## config.mk

```make
export PLATFORM = ihp-sg13g2
export DESIGN_NAME = pattern_seq_ctrl
export DESIGN_NICKNAME = d
export VERILOG_FILES = /design/src/rtl/pattern_ctrl_pkg.sv /design/src/rtl/frame_edge_det.sv /design/src/rtl/pattern_seq_ctrl.sv
export SDC_FILE = /design/constraint.sdc
export NUM_CORES = 1
export LEC_CHECK = 0
export BUFFER_PORTS_ARGS = -buffer_cell sg13g2_buf_2
export CAP_MARGIN = 20
export CORE_UTILIZATION = 51
export CTS_CLUSTER_SIZE = 7
export DETAILED_ROUTE_END_ITERATION = 7
export PLACE_DENSITY = 0.74
export SYNTH_ARGS = -nofsm -noshare
export SYNTH_HDL_FRONTEND = slang
export SYNTH_HIERARCHICAL = 1
export SYNTH_SLANG_ARGS = --single-unit
```

## constraint.sdc

```tcl
create_clock -name in_pclk -period 1.55 [get_ports in_pclk]
set_input_delay 0.0775 -clock in_pclk [delete_from_list [all_inputs] [get_ports in_pclk]]
set_output_delay 0.0775 -clock in_pclk [all_outputs]
set_load 0.02 [all_outputs]
```

## src/rtl/pattern_ctrl_pkg.sv

```systemverilog
// Shared constants and state encoding for the pattern sequencing controller.
package pattern_ctrl_pkg;

    localparam int unsigned PATTERN_W = 3;

    localparam logic [PATTERN_W-1:0] PAT_FRAME_GREY = 3'd0;
    localparam logic [PATTERN_W-1:0] PAT_V_BARS     = 3'd1;
    localparam logic [PATTERN_W-1:0] PAT_H_BARS     = 3'd2;
    localparam logic [PATTERN_W-1:0] PAT_RAMP       = 3'd3;
    localparam logic [PATTERN_W-1:0] PAT_RANDOM     = 3'd4;

    typedef enum logic [1:0] {
        IDLE = 2'd0,
        RUN  = 2'd1,
        PEND = 2'd2
    } state_t;

endpackage

```

## src/rtl/frame_edge_det.sv

```systemverilog
// Frame boundary detector: a boundary is a 1->0 transition of vsync.
module frame_edge_det (
    input  logic clk,
    input  logic rst,
    input  logic vs,
    output logic fs_c
);

    logic vs_d;

    // Delay vsync by one cycle for edge detection.
    always_ff @(posedge clk) begin
        if (rst) begin
            vs_d <= 1'b0;
        end else begin
            vs_d <= vs;
        end
    end

    assign fs_c = ~vs & vs_d;

endmodule

```

## src/rtl/pattern_seq_ctrl.sv

```systemverilog
// Frame-synchronous pattern select controller with command and auto-cycle paths.
module pattern_seq_ctrl
    import pattern_ctrl_pkg::*;
#(
    parameter int unsigned NUM_PATTERNS    = 5,
    parameter int unsigned DWELL_WIDTH     = 8,
    parameter int unsigned DEFAULT_DWELL   = 60,
    parameter int unsigned FRAME_CNT_WIDTH = 16
) (
    input  logic                       in_pclk,
    input  logic                       in_rst,
    input  logic                       in_vs,
    input  logic                       in_auto_en,
    input  logic                       in_cmd_valid,
    output logic                       out_cmd_ready,
    input  logic [PATTERN_W-1:0]       in_cmd_pattern,
    input  logic [DWELL_WIDTH-1:0]     in_cmd_dwell,
    output logic [PATTERN_W-1:0]       out_pattern,
    output logic                       out_pattern_update,
    output logic                       out_frame_start,
    output logic [FRAME_CNT_WIDTH-1:0] out_frame_cnt,
    output logic                       out_cmd_err
);

    localparam int unsigned CODE_W = PATTERN_W + 1;
    localparam logic [CODE_W-1:0]    NUM_PAT  = CODE_W'(NUM_PATTERNS);
    localparam logic [PATTERN_W-1:0] LAST_PAT = PATTERN_W'(NUM_PATTERNS - 1);

    state_t                       state, state_nx;
    logic                         fs;
    logic                         accept, illegal;
    logic [PATTERN_W-1:0]         pattern_nx;
    logic                         update_nx, frame_start_nx, err_nx, ready_nx;
    logic [FRAME_CNT_WIDTH-1:0]   frame_cnt_nx;
    logic [DWELL_WIDTH-1:0]       dwell_cnt, dwell_cnt_nx;
    logic [DWELL_WIDTH-1:0]       dwell_lim, dwell_lim_nx;
    logic [PATTERN_W-1:0]         cmd_pat, cmd_pat_nx;
    logic [DWELL_WIDTH-1:0]       cmd_dwell, cmd_dwell_nx;

    frame_edge_det u_edge (
        .clk  (in_pclk),
        .rst  (in_rst),
        .vs   (in_vs),
        .fs_c (fs)
    );

    assign accept  = in_cmd_valid & out_cmd_ready;
    assign illegal = {1'b0, in_cmd_pattern} >= NUM_PAT;

    // State register.
    always_ff @(posedge in_pclk) begin
        if (in_rst) begin
            state <= IDLE;
        end else begin
            state <= state_nx;
        end
    end

    // Next state and registered-output values; a boundary uses the command held
    // before this cycle, so a coincident accept waits for the next boundary.
    always_comb begin
        state_nx       = state;
        pattern_nx     = out_pattern;
        update_nx      = 1'b0;
        frame_start_nx = 1'b0;
        frame_cnt_nx   = out_frame_cnt;
        err_nx         = 1'b0;
        dwell_cnt_nx   = dwell_cnt;
        dwell_lim_nx   = dwell_lim;
        cmd_pat_nx     = cmd_pat;
        cmd_dwell_nx   = cmd_dwell;

        if (fs) begin
            frame_start_nx = 1'b1;
            frame_cnt_nx   = out_frame_cnt + FRAME_CNT_WIDTH'(1);
            unique case (state)
                IDLE: state_nx = RUN;
                PEND: begin
                    pattern_nx   = cmd_pat;
                    dwell_lim_nx = cmd_dwell;
                    dwell_cnt_nx = '0;
                    update_nx    = 1'b1;
                    state_nx     = RUN;
                end
                RUN: begin
                    if (in_auto_en && (dwell_lim != '0) &&
                        (dwell_cnt == dwell_lim - DWELL_WIDTH'(1))) begin
                        pattern_nx   = (out_pattern == LAST_PAT) ? '0
                                                                 : out_pattern + PATTERN_W'(1);
                        dwell_cnt_nx = '0;
                        update_nx    = 1'b1;
                    end else if (dwell_cnt != '1) begin
                        dwell_cnt_nx = dwell_cnt + DWELL_WIDTH'(1);
                    end
                end
                default: state_nx = IDLE;
            endcase
        end

        if (accept) begin
            cmd_pat_nx   = illegal ? LAST_PAT : in_cmd_pattern;
            cmd_dwell_nx = in_cmd_dwell;
            err_nx       = illegal;
            state_nx     = PEND;
        end

        ready_nx = (state_nx != PEND);
    end

    // Output and datapath registers.
    always_ff @(posedge in_pclk) begin
        if (in_rst) begin
            out_pattern        <= '0;
            out_pattern_update <= 1'b0;
            out_frame_start    <= 1'b0;
            out_frame_cnt      <= '0;
            out_cmd_err        <= 1'b0;
            out_cmd_ready      <= 1'b1;
            dwell_cnt          <= '0;
            dwell_lim          <= DWELL_WIDTH'(DEFAULT_DWELL);
            cmd_pat            <= '0;
            cmd_dwell          <= '0;
        end else begin
            out_pattern        <= pattern_nx;
            out_pattern_update <= update_nx;
            out_frame_start    <= frame_start_nx;
            out_frame_cnt      <= frame_cnt_nx;
            out_cmd_err        <= err_nx;
            out_cmd_ready      <= ready_nx;
            dwell_cnt          <= dwell_cnt_nx;
            dwell_lim          <= dwell_lim_nx;
            cmd_pat            <= cmd_pat_nx;
            cmd_dwell          <= cmd_dwell_nx;
        end
    end

endmodule

```

=== Word-level counts from Yosys, hierarchy flattened ===
Cells that the tools add are included.

* Flip-flop bits (word level): 53
* Latch bits: 0
* Memory bits (writable): 0
* Bits in read-only memories: 0
* Input port bits: 16
* Output and inout bits: 23
* Word-level logic and storage cells: 54
* Memories: 0

* Add/sub/neg operators: 4
* $mul: 0
* Divide/modulo/power cells: 0
* $lt $le $gt $ge: 1
* Equal/unequal tests: 8
* Shift-type cells: 0
* Muxes and demuxes: 13
* Bitwise operators: 5
* Reduce and logical (&&, ||, !) cells: 11

{| class="wikitable"
|+ Operators by type and width
! cell !! number
|-
| adder 16 x 1 -> 16 bit (second input constant) || 1
|-
| two-way mux 8 bit || 2
|-
| one-hot mux 8 bit (2 select lines) || 1
|-
| two-way mux 3 bit || 3
|-
| adder 8 x 1 -> 8 bit (second input constant) || 1
|-
| equality test 8 bit || 1
|-
| inequality test 8 bit (second input constant) || 1
|-
| nonzero test 8 bit || 1
|-
| subtractor 8 x 1 -> 8 bit (second input constant) || 1
|-
| one-hot mux 3 bit (2 select lines) || 1
|-
| AND reduction 3 bit || 2
|-
| OR reduction 2 bit || 3
|-
| two-way mux 2 bit || 2
|-
| inequality test 2 bit (second input constant) || 2
|-
| one-hot mux 2 bit (2 select lines) || 1
|-
| adder 3 x 1 -> 3 bit (second input constant) || 1
|-
| equality test 3 bit (second input constant) || 1
|-
| greater-or-equal comparator 3 bit (second input constant) || 1
|-
| inequality test 3 bit (second input constant) || 1
|-
| NOT 1 bit || 3
|-
| bitwise AND 1 bit || 2
|-
| equality test 2 x 1 -> 1 bit (second input constant) || 1
|-
| equality test 2 bit (second input constant) || 1
|-
| logical AND 1 bit || 2
|-
| other kinds (5) || 6
|}

=== Longest topological paths before layout ===
Gate-level depths: netlist of run 1.

* Depth in word-level cells: 6
* Mapped depth: 7
* Mapped depth without buffers: 7

=== Hierarchy ===
Netlist of run 1, hierarchy kept.

{| class="wikitable"
|+ Modules (own cells, without submodules)
! module !! instances !! cells an instance !! area each (µm²) !! sequential area each (µm²)
|-
| pattern_seq_ctrl || 1 || 290 || 4,838.9 || 2,547.4
|-
| frame_edge_det || 1 || 4 || 81.6 || 49.0
|}

=== Worst setup path before layout of run 1 ===
OpenSTA, ideal clock, no wires.

* Path type: register -> register
* Start point: reg u_edge.vs_d
* End point: reg out_frame_cnt[12]
* Library setup time: 122 ps
* Arrival time: 1,194 ps
* Required time: 1,428 ps
* Setup slack: 234 ps
* Stages on the path, launching flop included: 8
* Buffers on the path: 0
* Clock period less this slack: 1,316 ps
* Cell sequence: dfrbpq_1 > nor2b_2 > and4_1 > and4_1 > and4_1 > nand4_1 > xor2_1 > nor2_1

* Longest elaborated chain between the ends: 1

{| class="wikitable"
|+ RTL lines
! element !! RTL line !! RTL
|-
| start, declared || frame_edge_det.sv:9 || <nowiki>logic vs_d;</nowiki>
|-
| start signal, assigned || frame_edge_det.sv:16 || <nowiki>vs_d <= vs;</nowiki>
|-
| bitwise AND 1 bit || frame_edge_det.sv:20 || <nowiki>assign fs_c = ~vs & vs_d;</nowiki>
|-
| end signal, assigned || pattern_seq_ctrl.sv:127 || <nowiki>out_frame_cnt <= frame_cnt_nx;</nowiki>
|-
| end, declared || pattern_seq_ctrl.sv:21 || <nowiki>output logic [FRAME_CNT_WIDTH-1:0] out_frame_cnt,</nowiki>
|}

No other way between the ends.
A chain may end at the register's enable or synchronous reset.

=== Worst setup path after layout of run 1 ===
* Start point: reg dwell_lim[0]
* End point: reg out_pattern[0]

* Longest elaborated chain between the ends: 5
* Elaborated cells on any way between the ends: 7
* Those cells by class: add/sub: 1; eq/ne: 2; reduce/logical: 4

{| class="wikitable"
|+ RTL lines
! element !! RTL line !! RTL
|-
| start, declared || pattern_seq_ctrl.sv:36 || <nowiki>logic [DWELL_WIDTH-1:0] dwell_lim, dwell_lim_nx;</nowiki>
|-
| start signal, assigned || pattern_seq_ctrl.sv:120 || <nowiki>dwell_lim <= DWELL_WIDTH'(DEFAULT_DWELL);</nowiki>
|-
| start signal, assigned || pattern_seq_ctrl.sv:131 || <nowiki>dwell_lim <= dwell_lim_nx;</nowiki>
|-
| subtractor 8 x 1 -> 8 bit / nonzero test 8 bit (equally long branches) || pattern_seq_ctrl.sv:87, pattern_seq_ctrl.sv:86 ||
|-
| equality test 8 bit / logical AND 1 bit (equally long branches) || pattern_seq_ctrl.sv:87, pattern_seq_ctrl.sv:86 ||
|-
| logical AND 1 bit (*) || pattern_seq_ctrl.sv:86 || <nowiki>if (in_auto_en && (dwell_lim != '0) &&</nowiki>
|-
| inequality test 2 bit (no source line) (*) || -- ||
|-
| AND reduction 3 bit (no source line) (*) || -- ||
|-
| end signal, assigned || pattern_seq_ctrl.sv:124 || <nowiki>out_pattern <= pattern_nx;</nowiki>
|-
| end, declared || pattern_seq_ctrl.sv:18 || <nowiki>output logic [PATTERN_W-1:0] out_pattern,</nowiki>
|}

Every way passes the cells marked *; elsewhere a longest branch is shown, timed or not.

==> results of run 1 <==
==> cells by family (layout without fill, tap and decap cells) <==
group / after synthesis / in the layout / synth area share, %
xor+xnor: 27 / 27 / 7.96
mux: 5 / 5 / 1.84
simple gates: 145 / 145 / 26.0
other cells: 2 / 53 / 0.295
flops: 53 / 53 / 52.8
compound gates: 43 / 43 / 8.55
buf+inv: 19 / 75 / 2.54
==> worst reg2reg max path, stage by stage (launching register included) <==
cell	delay [ps]
dfrbpq_1	230
or4_1	270
nor4_2	120
mux2_1	210
or4_1	250
or4_1	210
nand3_1	40
==> power by group <==
part,switching (W),internal [W]
clock,0.000279,0.000220
sequential,0.0000138,0.00186
combinational,0.0000698,0.0000444
total,0.000363,0.00213
==> per-stage QoR <==
stage	power [W]	hold WS, ps	util, %	setup TNS (ps)
2_1_floorplan	0.00197	128	-	0
3_3_place_gp	0.00201	249	61.2	0
3_5_place_dp	0.00201	251	61.2	0
4_1_cts	0.00251	4.65	62.8	0
5_1_grt	0.00258	1.40	63.2	-1.82
6_report	0.00249	17.3	63.2	0
==> sequential cells by signal, indices dropped and copies added, names as in the netlist <==
signal              flops
cmd_dwell               8
cmd_pat                 3
dwell_cnt               8
dwell_lim               8
out_cmd_err             1
out_cmd_ready           1
out_frame_cnt          16
out_frame_start         1
out_pattern             3
out_pattern_update      1
state                   2
u_edge/vs_d             1
==> what timing repair did <==
action                                  in CTS  in global routing
hold buffers                                 0                  1
endpoints found under the setup margin       0                  9
setup buffers                                0                  1
resized for setup                            0                  2
endpoints found under the hold margin        0                  1
==> per-layer routing <==
metal	vias to the layer above	track usage, %	wire length [um]
Metal4	0	0.0530	110
Metal2	923	15.4	4010
Metal3	24	10.7	3620
Metal1	1199	-	-
Metal5	-	0	0
==> cells in the final DEF (no fill, tap or decap), drive strengths merged <==
cell         instances
buf                 63
dfrbpq              53
tiehi               53
nand2               42
a21oi               26
nor2                26
nand3               15
xnor2               14
xor2                13
nor2b               12
inv                 11
and2                10
nor3                10
o21ai                8
nand2b               7
nand4                6
mux2                 5
nor4                 5
a22oi                4
or2                  4
and4                 3
or4                  3
a221oi               3
a21o                 2
and3                 2
dlygate4sd3          1
==> how the worst max path moves through the flow <==
stage	endpoint	depth (start not counted)
after floorplan	out_frame_cnt[12]	7
after global placement	dwell_cnt[3]	7
after detailed placement	out_pattern[0]	6
after CTS	out_pattern[0]	6
after global routing	out_pattern[0]	6
final	out_pattern[0]	6
==> cell type report <==
class | count | area (um2)
sequential | 53 | 2600
tie | 53 | 385
fill | 508 | 3410
clock inverter | 3 | 16.3
clock buffer | 9 | 131
inverter | 8 | 43.5
multi-input combinational | 220 | 2200
timing repair buffer | 55 | 479
==> flow_summary.ini, run 1 <==
[route]
wl_per_cell_um = 19.3
drc = 0
routed-via-count = 2146
ant_nets = 0
vias_per_cell = 5.35
dr.first_iter.drc_count = 63
dr.pass1.iters = 4
wirelength_mm = 7.73

[finish]
postLayoutCellArea_um2 = 5850
syn_to_final_growth_pct = 18.8
finalNonFillerCells = 401
nNetsFinal = 416
insertedDiodeCount = 0
drive_gt1_share_pct = 13.2

[worst_setup_path]
cp_num_buf_inv = 0
slowest_stage = or4_1
critical_path_class = register to register
cp-start-kind = register
r2r-start = dwell_lim[0]
critPathMaxFanout = 6
endpoint_kind = register
critical-path-top-delay-family = simple AND/OR/NAND/NOR gates
required_ps = 1660
rrSetupSlack_ps = 90
arrival_ps = 1570
path_cells = or4_1 -> nor4_2 -> mux2_1 -> or4_1 -> or4_1 -> nand3_1
cpPeakStageDelay_ps = 270
cpMostUsedCell = or4_1
critPathLaunch = dwell_lim[0]
r2r.worst_path.cells = 6
r2r_end = out_pattern[0]

[global_route]
grt_pass1_vias = 2306
grt_overflow = 0
grt_max_degree = 9
grt_pass1_wl_mm = 13.1
grtUsageTotal_pct = 6.40
antenna_found_initial = 0

[floorplan]
die-height_um = 133
boundaryPins = 39
fp.dieW_um = 133
rows = 25
tapCellCount = 0
coreArea_um2 = 9250
start_util_pct = 53.2
die_area_um2 = 17700

[sta]
fin_worst_skew_ps = 6.24
clock.fmax_ghz = 0.684
final_hold_viol_count = 0
max_slew_margin_pct = 89.9
setup_viol = 0
drv_fanout = 0
maxSlewViolCount = 0
worst_slack_ps = 87.8
min_period_over_period_pct = 94.3
tightestPinTransition_ps = 254
min_period_ps = 1460

[placed_design]
dp.final_hpwl_mm = 6.24
port_buffers = 38
dp_cells = 387
place_congestion = 0.484
placed_area_um2 = 5660
preCtsSetupSlack_ps = 128

[yosys]
yosysWarnings = 4
ys_seq_area_share_pct = 52.8
synth_commonest_cells = dfrbpq_1, nand2_1, a21oi_1, nor2_1, nand3_1
syn_area_um2 = 4920
synth_area_leaders = dfrbpq_1, nand2_1, a21oi_1, xnor2_1, nor2_1
ys.flop_type = dfrbpq_1
synth_top_area_share_pct = 52.8
ys_types = 28
avgSynthCellArea_um2 = 16.7
netlist.top_cell.by_area = dfrbpq_1
synth_most_common_cell = dfrbpq_1
synth-seq-cells = 53
synth_cells = 294

[pwr]
p_leak_nw = 229
peakVddDrop_uv = 14800
p_per_area_nw_per_um2 = 426

[hold_path]
holdPathEnd = cmd_dwell[7]
hp-class = input port to register
holdCritStartpoint = in_cmd_dwell[7]
whs_path_depth = 3

[clocking]
path_clk_slew_ps = 50
cts_buffers = 9
h-tree-depth = 3
clock_sinks = 53
clkLatencyLatePin_ps = 230
cts_buffer_depth = 2
cts_tree = done
cts-root-buf = buf_4

[run]
max-cap-violations = 0

[outcome]
outcome = finished clean
No activity file was read; power rests on OpenSTA's default activity.
==> inputs of run 2 (changes only) <==
==> constraint.sdc (replaced) <==
create_clock -name in_pclk -period 1.55 [get_ports in_pclk]
set_input_delay 0.3875 -clock in_pclk [delete_from_list [all_inputs] [get_ports in_pclk]]
set_output_delay 0.3875 -clock in_pclk [all_outputs]
set_load 0.02 [all_outputs]
==> flow_summary.ini, run 2 (synthesis results as in run 1) <==
[placed_design]
place_congestion = 0.485
port_buffers = 38
dp.final_hpwl_mm = 6.40
dp_cells = 392

[pwr]
peakVddDrop_uv = 8300
p_per_area_nw_per_um2 = 426
p_leak_nw = 236
finalPower_w = 0.00249

[route]
wirelength_mm = 7.94
dr.first_iter.drc_count = 122
wl_per_cell_um = 19.7
dr.pass1.iters = 4
ant_nets = 0
vias_per_cell = 5.43
routed-via-count = 2195
drc = 0

[clocking]
cts_buffer_depth = 2
cts_buffers = 9
cts_tree = done
ctsResizeCount = 0
clkLatencyLatePin_ps = 230
cts_setup_buffers = 0
h-tree-depth = 3
path_clk_slew_ps = 50
clock_sinks = 53
cts-hold-fix-buffers = 0
cts-root-buf = buf_4

[sta]
whs_ps = 302
min_period_ps = 1460
rsz0062_at_grt = no
setup_viol = 0
drv_fanout = 0
fin_worst_skew_ps = 6.05
final_hold_viol_count = 0
max_slew_margin_pct = 89.3
clock.fmax_ghz = 0.685
min_period_over_period_pct = 94.2
maxSlewViolCount = 0
tightestPinTransition_ps = 268

[global_route]
grt_pass1_vias = 2197
grt_max_degree = 9
grt_overflow = 0
antenna_found_initial = 0
grtUsageTotal_pct = 6.39
grt_pass1_wl_mm = 12.8

[floorplan]
die_area_um2 = 17700
boundaryPins = 39
start_util_pct = 53.2
rows = 25
fp.dieW_um = 133
tapCellCount = 0
coreArea_um2 = 9250
die-height_um = 133

[hold_path]
hp-class = register to register

[finish]
drive_gt1_share_pct = 12.6
final.fill_count = 484
final_core_util_pct = 63.2
syn_to_final_growth_pct = 18.8
top_register = out_frame_cnt
insertedDiodeCount = 0
finalNonFillerCells = 404
largest_reg_flops = 16
nNetsFinal = 419
layout_common_cells = dfrbpq_1, tiehi, nand2_1

[worst_setup_path]
endpoint_kind = register
critPathMaxFanout = 5
cp-start-kind = register
arrival_ps = 1580
critical_path_class = register to register
required_ps = 1670

[outcome]
outcome = finished clean

[run]
max-cap-violations = 0
run 2: cell count changes in the layout (fill, tap and decap cells not counted), sizes merged:
cell         delta
buf             +4
dlygate4sd3     -1
run 2: final cells by class:
type | count | area (um2) | area share, %
timing repair buffer | 58 | 490 | 8.38
multi-input combinational | 220 | 2180 | 37.4
clock inverter | 3 | 16.3 | 0.279
clock buffer | 9 | 131 | 2.23
sequential | 53 | 2600 | 44.4
tie | 53 | 385 | 6.58
inverter | 8 | 43.5 | 0.745
run 2: worst max-delay path, stage by stage (launching register included):
cell      delay, ps
dfrbpq_1        230
or4_1           290
xnor2_1         110
nand4_1         180
or4_1           290
or4_1           210
nand3_1          40
run 2: path summary, 6_finish.rpt:
kind | cells after the start | from | slack [ps] | endpoint
setup / recovery | 6 | dwell_lim[1] | 90 | out_pattern[0]
hold / removal | 2 | cmd_dwell[7] | 300 | cmd_dwell[7]
setup reg to reg | 6 | dwell_lim[1] | 90 | out_pattern[0]
hold reg to reg | 2 | cmd_dwell[7] | 300 | cmd_dwell[7]
run 2: metal layers:
layer   track usage, %  wire length (um)  vias up  part of all wire [%]
Metal3            10.2              3620       47                    46
Metal4           0.185               312        2                   3.9
Metal2            15.8              3990      939                    50
Metal5               0                25        -                  0.31
Metal1               -                 -     1207                     -
run 2: where the power goes:
part / internal, W / switching, W / total (W)
clock: 0.000220 / 0.000284 / 0.000504
combinational: 0.0000432 / 0.0000691 / 0.000112
sequential: 0.00186 / 0.0000135 / 0.00188
run 2: through the flow:
stage	setup TNS (ps)	instance area (um2)	setup WS, ps
detailed placement	-11.6	5700	-11.6
global placement	0	5700	89.6
floorplan	0	5290	54.6
finish	0	5850	89.8
CTS	0	5850	84.0
global route	0	5850	3.17
==> inputs of run 3 (changes only) <==
--- a/config.mk
+++ b/config.mk
@@ -7,10 +7,10 @@
 export LEC_CHECK = 0
 export BUFFER_PORTS_ARGS = -buffer_cell sg13g2_buf_2
 export CAP_MARGIN = 20
+export CORE_ASPECT_RATIO = 1.25
 export CORE_UTILIZATION = 51
-export CTS_CLUSTER_SIZE = 7
 export DETAILED_ROUTE_END_ITERATION = 7
-export PLACE_DENSITY = 0.74
+export PLACE_DENSITY = 0.72
 export SYNTH_ARGS = -nofsm -noshare
 export SYNTH_HDL_FRONTEND = slang
 export SYNTH_HIERARCHICAL = 1
==> flow_summary.ini, run 3 (synthesis results as in run 1) <==
[clocking]
clkLatencyLatePin_ps = 230
clock_sinks = 53
cts-root-buf = buf_4
cts-hold-fix-buffers = 0
path_clk_slew_ps = 50
cts_buffers = 9
cts_tree = done
cts_buffer_depth = 2
h-tree-depth = 3

[finish]
nNetsFinal = 420
largest_reg_flops = 16
postLayoutCellArea_um2 = 5860
top_register = out_frame_cnt
final.fill_count = 503
syn_to_final_growth_pct = 19.1
layout_common_cells = dfrbpq_1, tiehi, nand2_1
drive_gt1_share_pct = 13.3
insertedDiodeCount = 0

[floorplan]
boundaryPins = 39
tapCellCount = 0
coreArea_um2 = 9250
rows = 28
start_util_pct = 53.2
fp.dieW_um = 123
die-height_um = 145
die_area_um2 = 17800

[global_route]
grt_pass1_vias = 2197
grt_max_degree = 9
grt_overflow = 0
grtUsageTotal_pct = 6.56
antenna_found_initial = 0
grt_pass1_wl_mm = 13.3

[worst_setup_path]
cp_num_buf_inv = 1
critPathMaxFanout = 4
cpPeakStageDelay_ps = 270
cp-start-kind = register
endpoint_kind = register
required_ps = 1640
cpMostUsedCell = nor4_2
critical_path_class = register to register
critical-path-top-delay-family = simple AND/OR/NAND/NOR gates
arrival_ps = 1520
path_cells = or4_1 -> nor4_2 -> mux2_1 -> nor4_2 -> buf_1 -> a221oi_1 -> nor3_1
slowest_stage = or4_1

[sta]
rsz0062_at_grt = no
min_period_ps = 1430
drv_fanout = 0
clock.fmax_ghz = 0.700
worst_slack_ps = 121
max_slew_margin_pct = 91.6
maxSlewViolCount = 0
finalSetupTns_ps = 0
fin_worst_skew_ps = 3.94
tightestPinTransition_ps = 212
final_hold_viol_count = 0
min_period_over_period_pct = 92.2
setup_viol = 0

[route]
ant_nets = 0
routed-via-count = 2156
wirelength_mm = 8.04
dr.first_iter.drc_count = 156
vias_per_cell = 5.32
dr.pass1.iters = 4
drc = 0
wl_per_cell_um = 19.8

[hold_path]
hp-class = register to register

[pwr]
p_leak_nw = 232
pwr-share-clk_pct = 20.2
intPower_w = 0.00213
net-switching-power_w = 0.000368
seq_power_share_pct = 75.2
p_sw_share_pct = 14.8
combPwrFrac_pct = 4.6
p_per_area_nw_per_um2 = 426
finalPower_w = 0.00249
peakVddDrop_uv = 2990

[placed_design]
placed_area_um2 = 5700
preCtsSetupSlack_ps = 21.3
port_buffers = 38
place_congestion = 0.490
dp.final_hpwl_mm = 6.39

[outcome]
outcome = finished clean

[run]
max-cap-violations = 0
[run 3: area by class of cell]
class / instances / area, um2 / area share (%)
sequential: 53 / 2600 / 44.3
multi-input combinational: 220 / 2180 / 37.3
timing repair buffer: 59 / 503 / 8.58
tie: 53 / 385 / 6.57
clock buffer: 9 / 131 / 2.23
inverter: 8 / 43.5 / 0.743
clock inverter: 3 / 16.3 / 0.279
[run 3: worst reg2reg max path: cells and delay by family, from the launching register on]
family                 cells  stage delay [ps]
AND/OR/NAND/NOR            4              650
flip-flops                 1              220
multiplexers               1              210
buffers and inverters      1              130
AO/OA/AOI/OAI              1               80
[run 3: final timing paths]
check	depth (start not counted)	startpoint	slack (ps)	to
setup / recovery	7	dwell_lim[3]	120	out_pattern[1]
hold / removal	2	cmd_dwell[7]	300	dwell_lim[7]
setup reg to reg	7	dwell_lim[3]	120	out_pattern[1]
hold reg to reg	2	cmd_dwell[7]	300	dwell_lim[7]
[run 3: metal layers]
metal,wire length [um],global-route usage (%)
Metal5,0,0
Metal4,145,0.0261
Metal3,3160,8.73
Metal2,4730,18.8
[run 3: power groups by stage]
| stage | Combinational, W | Clock, W | Sequential [W] |
|---|---|---|---|
| global route | 0.000129 | 0.000574 | 0.00188 |
| detailed placement | 0.000112 | 0 | 0.00190 |
| finish | 0.000114 | 0.000505 | 0.00188 |
| floorplan | 0.0000722 | 0 | 0.00190 |
| global placement | 0.000110 | 0 | 0.00190 |
| CTS | 0.000112 | 0.000524 | 0.00188 |
[run 3: what timing repair did]
item,in CTS,in global routing
setup buffers,0,1
setup endpoints to repair,0,1
resized for setup,0,0
[run 3: through the flow]
stage	hold slack, ps	instances	utilization [%]
after floorplan	273	345	-
after global placement	280	392	61.7
after detailed placement	287	392	61.7
after CTS	301	404	63.3
after global routing	293	405	63.4
final	301	405	63.4
